--- src/rtl/mul_div_unit_pkg.sv ---
// Shared encodings and constants for the iterative multiply/divide unit.
package mul_div_unit_pkg;

    // Operation select encodings; op[1] selects divide, op[0] selects unsigned.
    localparam logic [1:0] MD_MULT  = 2'b00;
    localparam logic [1:0] MD_MULTU = 2'b01;
    localparam logic [1:0] MD_DIV   = 2'b10;
    localparam logic [1:0] MD_DIVU  = 2'b11;

    // Number of iterations per operation.
    localparam int unsigned MD_ITER  = 32;
    localparam int unsigned MD_CNT_W = 6;

    typedef enum logic [1:0] {
        StIdle,
        StBusy,
        StDone
    } md_state_e;

    function automatic logic md_is_div(input logic [1:0] op);
        return op[1];
    endfunction

    function automatic logic md_is_signed(input logic [1:0] op);
        return ~op[0];
    endfunction

endpackage

--- src/rtl/mul_div_unit_abs_neg.sv ---
// Conditional two's-complement negate, used for operand magnitudes and result sign fix.
module md_abs_neg #(
    parameter int unsigned Width = 32
) (
    input  logic             neg_i,
    input  logic [Width-1:0] val_i,
    output logic [Width-1:0] val_o
);

    // Negate when requested, otherwise pass through.
    always_comb begin
        val_o = neg_i ? (~val_i + Width'(1)) : val_i;
    end

endmodule

--- src/rtl/mul_div_unit.sv ---
// Iterative 32-bit MULT/MULTU/DIV/DIVU unit: 32 iterations, result held in DONE
// until the instruction leaves EXE.
module mul_div_unit #(
    parameter int unsigned XLEN = 32
) (
    input  logic            clk,
    input  logic            rst,
    input  logic            mul_div_valid,
    input  logic [1:0]      op,
    input  logic [XLEN-1:0] src1,
    input  logic [XLEN-1:0] src2,
    input  logic            mem_stall,
    input  logic            cancel,
    output logic            mul_div_validout,
    output logic            busy,
    output logic [XLEN-1:0] hi,
    output logic [XLEN-1:0] lo
);
    import mul_div_unit_pkg::*;

    md_state_e             state_q, state_d;
    logic [MD_CNT_W-1:0]   cnt_q, cnt_d;
    logic [1:0]            op_q, op_d;
    logic [31:0]           src1_q, src1_d;    // original dividend, for divide-by-zero
    logic [31:0]           opnd_q, opnd_d;    // multiplicand or divisor magnitude
    logic [63:0]           acc_q, acc_d;      // product accumulator / partial remainder
    logic [31:0]           quo_q, quo_d;
    logic                  neg_q, neg_d;      // product / quotient sign
    logic                  rem_neg_q, rem_neg_d;
    logic [31:0]           hi_q, hi_d, lo_q, lo_d;

    logic        neg1, neg2;
    logic [31:0] mag1, mag2;
    logic [32:0] mul_sum;
    logic [63:0] mul_next;
    logic [32:0] div_shift, div_rem_next;
    logic        div_ge;
    logic [31:0] quo_next;
    logic [63:0] prod_fix;
    logic [31:0] quo_fix, rem_fix;

    assign neg1 = md_is_signed(op) & src1[31];
    assign neg2 = md_is_signed(op) & src2[31];

    md_abs_neg #(.Width(32)) u_abs1 (.neg_i(neg1), .val_i(src1), .val_o(mag1));
    md_abs_neg #(.Width(32)) u_abs2 (.neg_i(neg2), .val_i(src2), .val_o(mag2));

    // One shift-add step and one restoring-divide step over the latched magnitudes.
    always_comb begin
        mul_sum      = {1'b0, acc_q[63:32]} + (acc_q[0] ? {1'b0, opnd_q} : 33'd0);
        mul_next     = {mul_sum, acc_q[31:1]};
        div_shift    = {acc_q[31:0], quo_q[31]};
        div_ge       = div_shift >= {1'b0, opnd_q};
        div_rem_next = div_ge ? (div_shift - {1'b0, opnd_q}) : div_shift;
        quo_next     = {quo_q[30:0], div_ge};
    end

    md_abs_neg #(.Width(64)) u_fix_prod (.neg_i(neg_q), .val_i(mul_next), .val_o(prod_fix));
    md_abs_neg #(.Width(32)) u_fix_quo (.neg_i(neg_q), .val_i(quo_next), .val_o(quo_fix));
    md_abs_neg #(.Width(32)) u_fix_rem (.neg_i(rem_neg_q), .val_i(div_rem_next[31:0]),
                                        .val_o(rem_fix));

    // Next-state: FSM, operand latch, iteration and final result capture.
    always_comb begin
        state_d   = state_q;
        cnt_d     = cnt_q;
        op_d      = op_q;
        src1_d    = src1_q;
        opnd_d    = opnd_q;
        acc_d     = acc_q;
        quo_d     = quo_q;
        neg_d     = neg_q;
        rem_neg_d = rem_neg_q;
        hi_d      = hi_q;
        lo_d      = lo_q;
        if (cancel) begin
            state_d = StIdle;
        end else begin
            unique case (state_q)
                StIdle: begin
                    if (mul_div_valid) begin
                        state_d   = StBusy;
                        cnt_d     = '0;
                        op_d      = op;
                        src1_d    = src1;
                        opnd_d    = md_is_div(op) ? mag2 : mag1;
                        acc_d     = md_is_div(op) ? 64'd0 : {32'd0, mag2};
                        quo_d     = mag1;
                        neg_d     = neg1 ^ neg2;
                        rem_neg_d = neg1;
                    end
                end
                StBusy: begin
                    cnt_d = cnt_q + MD_CNT_W'(1);
                    if (md_is_div(op_q)) begin
                        acc_d = {31'd0, div_rem_next};
                        quo_d = quo_next;
                    end else begin
                        acc_d = mul_next;
                    end
                    if (cnt_q == MD_CNT_W'(MD_ITER - 1)) begin
                        state_d = StDone;
                        if (!md_is_div(op_q)) begin
                            {hi_d, lo_d} = prod_fix;
                        end else if (opnd_q == 32'd0) begin
                            hi_d = src1_q;
                            lo_d = 32'hFFFF_FFFF;
                        end else begin
                            hi_d = rem_fix;
                            lo_d = quo_fix;
                        end
                    end
                end
                StDone: begin
                    if (!mem_stall) begin
                        state_d = StIdle;
                    end
                end
                default: state_d = StIdle;
            endcase
        end
    end

    // State registers with synchronous reset.
    always_ff @(posedge clk) begin
        if (rst) begin
            state_q   <= StIdle;
            cnt_q     <= '0;
            op_q      <= '0;
            src1_q    <= '0;
            opnd_q    <= '0;
            acc_q     <= '0;
            quo_q     <= '0;
            neg_q     <= 1'b0;
            rem_neg_q <= 1'b0;
            hi_q      <= '0;
            lo_q      <= '0;
        end else begin
            state_q   <= state_d;
            cnt_q     <= cnt_d;
            op_q      <= op_d;
            src1_q    <= src1_d;
            opnd_q    <= opnd_d;
            acc_q     <= acc_d;
            quo_q     <= quo_d;
            neg_q     <= neg_d;
            rem_neg_q <= rem_neg_d;
            hi_q      <= hi_d;
            lo_q      <= lo_d;
        end
    end

    // Flags decode the state register only, so no input reaches them combinationally.
    assign mul_div_validout = (state_q == StDone);
    assign busy             = (state_q == StBusy);
    assign hi               = hi_q;
    assign lo               = lo_q;

endmodule

--- config.mk ---
export PLATFORM = asap7
export DESIGN_NAME = mul_div_unit
export DESIGN_NICKNAME = d
export VERILOG_FILES = /design/src/rtl/mul_div_unit_pkg.sv /design/src/rtl/mul_div_unit_abs_neg.sv /design/src/rtl/mul_div_unit.sv
export SDC_FILE = /design/constraint.sdc
export NUM_CORES = 1
export LEC_CHECK = 0
export ABC_AREA = 1
export BUFFER_PORTS_ARGS = -buffer_cell BUFx4_ASAP7_75t_R
export CORE_ASPECT_RATIO = 0.8
export CORE_MARGIN = 1
export CORE_UTILIZATION = 60
export CORNER = WC
export CTS_BUF_LIST = BUFx8_ASAP7_75t_R
export CTS_CLUSTER_DIAMETER = 20
export DETAILED_ROUTE_END_ITERATION = 12
export HOLD_SLACK_MARGIN = 10.0
export PLACE_DENSITY = 0.91
export SETUP_SLACK_MARGIN = 20.0
export SLEW_MARGIN = 20
export SYNTH_ARGS = -nofsm -noshare
export SYNTH_HDL_FRONTEND = slang
export SYNTH_SLANG_ARGS = --single-unit
--- constraint.sdc ---
# times in ps, capacitances in fF
create_clock -name clk -period 1010 [get_ports clk]
set_input_delay 151.5 -clock clk [delete_from_list [all_inputs] [get_ports clk]]
set_output_delay 151.5 -clock clk [all_outputs]
set_load 2 [all_outputs]
==> results <==
- The floorplan has 82 rows.
- A synthesized cell averages 0.1096 sq um.
- The wire length on M3 is 4695 um.
- The worst setup path is captured at a flip-flop.
- For the pin with the worst max-slew slack, the measured transition is between 200 and 300 ps.
- For this run, the number of Yosys warnings is 1.
- The clock reaches the later pin of the worst-skew pair after approximately 130 ps.
- In this run the worst path has a maximum fanout of 28.
- The share of the synthesized area in the top cell type is 18.27%.
- The pin count of the biggest net entering global routing is 70.
- The worst-case IR drop observed on VDD is between 1500 and 2000 uV.
- The cell area after synthesis is 375.0 sq um.
- Summed over all cells, the static leakage comes to 5036 nW.
- Clock-pin slew was measured on the worst setup and hold paths at 24 ps.
- In this run the count of I/O pins placed on the die edge is 137.
- In the routed layout, each cell is associated on average with a via count of 8.542.
- STA classifies the critical path startpoint as a flip-flop.
- Data on the critical path is required at its endpoint by 1114 ps.
- In the synthesized netlist the async set-or-reset flop fraction comes to 0%.
- At the end of routability-driven placement, the weighted congestion stood at 0.7393.
- In this run the vertical extent of the chip is 24.36 um.
- In this run the clock root is driven by a BUFx8_ASAP7_75t_R.
- The buffer levels on the longest clock path is 3.
- Dividing the detail-routed wire length by the instance count gives 2.950 um.
- The clock net in this run drives a total of 235 sinks.
- After synthesis, the netlist uses 43 different library cells.
- Once the floorplan was initialized, standard cells occupied 60.67% of the core.
- The cell taking the most area after synthesis is DFFHQNx1_ASAP7_75t_R.
- In this run, the number of DRC markers left after iteration 0 of detailed routing was 785.
- The die covers 729.6 sq um.
- Sequential cells were found to cover 18.27% of the synthesized design area.
- The chip width is 29.95 um.
- In the post-synthesis netlist, the biggest area contributors are DFFHQNx1_ASAP7_75t_R 18%, XOR2x2_ASAP7_75t_R 8.0%, OAI21x1_ASAP7_75t_R 7.8%.
- The worst hold slack is 70.82 ps.
- The remaining max-slew budget at the tightest pin is between 10% and 20%.
- The via count of the first global-routing pass is roughly 27,000.
- For this run, the leading register cell type out of synthesis is DFFHQNx1_ASAP7_75t_R.
- Counting the buffers created by CTS gives 30.
- The number of H-tree levels is 1.
- The total of hold buffers inserted after clock tree synthesis is 0.
- For the final database, setup skew stands at 9.002 ps.
- The layout overhead on the synthesized area is 4.428%.
- The placed instances occupy a cell area of 383.3 sq um.
- The max-slew violation total from the final report came to 0.
- The total via count after detailed routing is 31,420.
- The tool flagged a number of max-cap violations equal to 0.
- The class of the most critical hold timing path is primary input to flip-flop.
- OpenSTA, run right after detailed placement, puts the worst setup slack at 72.26 ps.
- Among the stages of the critical path, the cell type that occurs most often is NOR2x1_ASAP7_75t_R.
- Setup repair after global routing left no endpoint under its margin.
- After routing the design area is 391.6 sq um.
- Wires add up to 10,850 um.
- The global-route wire length before repair is between 15,000 and 20,000 um.
- Among all cell types in the netlist, the one instantiated most often is INVx1_ASAP7_75t_R.
- Once routing completed, OpenROAD measured the worst setup slack at around 44 ps.
- The pre-antenna-repair detailed-routing pass consisted of 7 iterations.
- The cell with the biggest individual delay on the critical path is DFFHQNx3_ASAP7_75t_R.
- Global routing used 17.33% of the available tracks across all layers.
- The routed design could run at a clock period as short as 966.0 ps.
- The post-layout net count is around 3,500.
- The run finished with clean final reports.
- The arrival time of the worst setup path is 1070 ps.
- Once detail routing completed, the nets flagged for antenna violations numbered 0.
- In this run, post-CTS repair resized a total of 0 instances.
- The wire-length estimate of the detail-placed layout is about 8900 um.
- The count of endpoints failing hold in the final timing report is 0.
- TritonCTS built the clock tree.
- Total power for the finished layout comes to 890.8 uW.
- The share of layout cells above drive strength 1 is 28.23%.
- The region available for standard cell placement spans around 600 sq um.
- The number of nets in the synthesized netlist is 3,494.
- The kind of critical path is flip-flop to flip-flop.
- Dividing total power by cell area gives a power density of 2275 mW/mm^2.
- Ranked by instance count, the synthesized netlist is headed by 477 x INVx1_ASAP7_75t_R, 333 x NAND2x1_ASAP7_75t_R, 320 x NOR2x1_ASAP7_75t_R.
- Static timing analysis puts the maximum clock frequency at 1.035 GHz.
- For this run, design rule violations remaining after detail routing come to 0.
- The largest single stage delay on the critical path is approximately 140 ps.
- The register bit total from synthesis is ~240.
- The part of the cycle the worst path needs is 95.65%.
- The routed length on M2 is 3083 um.
- The total overflow left after global routing is 0.
- Adding up every negative setup slack in the final design gives 0 ps.
- The M4 routed wirelength is 2660 um.
- The critical path goes through BUFx3, INVx2, BUFx6f, AND3x1, NOR2x1, NAND2x1, NOR2x1, AO21x1, INVx1, NAND3x1, NAND2x1, OAI21x1, NOR2x1, NAND3x1, NOR2x1, NOR2x1, XOR2x2, OA21x2, AOI21x1.
- The count of endpoints failing setup in the final report is 0.
- 0 antenna diodes ended up in the layout.
- The number of buffers inserted to repair setup after CTS is 0.
- In the synthesized netlist, the number of instances is 3,421.
- The number of port buffers is 136.
sequential cells by signal, indices dropped and copies added, names as in the netlist, 2 cells and up:
name     flops
acc_q       64
hi          32
lo          32
opnd_q      32
quo_q       32
src1_q      32
cnt_q        6
state_q      2
worst max-delay path: cells and delay by family (launching register included):
family	cells	cell delay (ps)
simple gates	10	386
buf+inv	4	184
xor+xnor	1	50
compound gates	4	151
flops	1	145
layout make-up:
type / instances / area (sq um)
tap: 206 / 6.007
sequential: 235 / 68.61
inverter: 491 / 21.88
timing repair buffer: 227 / 21.64
multi-input combinational: 2466 / 266.1
fill: 2950 / 226.5
clock buffer: 37 / 6.474
clock inverter: 16 / 0.9185
per-layer routing:
| layer | vias to the layer above | track usage, % | share of wire (%) |
|---|---|---|---|
| M7 | - | 0 | 0 |
| M6 | 2 | 0.5915 | 1.1 |
| M5 | 70 | 2.311 | 2.6 |
| M4 | 430 | 12.06 | 25 |
| M3 | 3561 | 31.88 | 43 |
| M2 | 16110 | 38.61 | 28 |
| M1 | 11250 | - | - |
stage by stage:
stage                     util, %  cells
final                       63.36   3678
after floorplan                 -   3421
after detailed placement    62.02   3621
after global placement      61.95   3617
after global routing        63.36   3678
after CTS                   63.21   3674
placed cells by master (no fill, tap or decap), types with 3 or more instances in the layout:
cell type and n:
AOI21x1_ASAP7_75t_R 215, INVx4_ASAP7_75t_R 3, OA21x2_ASAP7_75t_R 219, NOR2x2_ASAP7_75t_R 6, XNOR2x2_ASAP7_75t_R 47, INVx1_ASAP7_75t_R 479, BUFx3_ASAP7_75t_R 10, NOR3x1_ASAP7_75t_R 24
BUFx2_ASAP7_75t_R 70, XOR2x2_ASAP7_75t_R 188, OAI21x1_ASAP7_75t_R 252, AND4x1_ASAP7_75t_R 23, DFFHQNx1_ASAP7_75t_R 231, BUFx4_ASAP7_75t_R 136, BUFx8_ASAP7_75t_R 37, AO221x1_ASAP7_75t_R 22
NAND2x1_ASAP7_75t_R 333, AOI221x1_ASAP7_75t_R 21, OR4x1_ASAP7_75t_R 8, OR2x2_ASAP7_75t_R 5, AOI211x1_ASAP7_75t_R 3, AND2x2_ASAP7_75t_R 177, OR5x1_ASAP7_75t_R 3, NAND3x1_ASAP7_75t_R 52
NOR2x1_ASAP7_75t_R 320, AO32x1_ASAP7_75t_R 18, NAND2x2_ASAP7_75t_R 10, AO21x1_ASAP7_75t_R 296, INVx2_ASAP7_75t_R 18, XNOR2x1_ASAP7_75t_R 4, INVx3_ASAP7_75t_R 6, OAI22x1_ASAP7_75t_R 7
AOI22x1_ASAP7_75t_R 6, BUFx4f_ASAP7_75t_R 3, AO22x1_ASAP7_75t_R 43, AND3x1_ASAP7_75t_R 79, OA211x2_ASAP7_75t_R 29, OR3x1_ASAP7_75t_R 38, AND5x1_ASAP7_75t_R 11
final timing paths:
check | depth (start not counted) | startpoint | slack, ps | to
setup / recovery | 19 | acc_q[0] | 44 | hi[26]
setup reg to reg | 19 | acc_q[0] | 44 | hi[26]
hold / removal | 2 | src1[16] | 71 | src1_q[16]
hold reg to reg | 1 | src1_q[9] | 77 | src1_q[9]
report_power, final:
part           leakage, nW  total (mW)  switching (mW)  internal [mW]
clock network          133       0.188          0.0876         0.0999
logic                 4290       0.459           0.279          0.176
registers              617       0.244          0.0142          0.229
logic make-up (layout without fill, tap and decap cells):
logic type                 count (synthesis)  count (layout)  share of synthesized area, %
buffers and inverters                    720             771                         10.77
AOI/OAI and AO/OA                       1132            1132                         33.04
adders and majority gates                  2               2                        0.1089
DFF                                      235             235                         18.27
and+or+nand+nor                         1091            1091                         27.48
xor gates and xnor gates                 241             241                         10.33
Note: power is estimated with default switching activity, not from simulation.
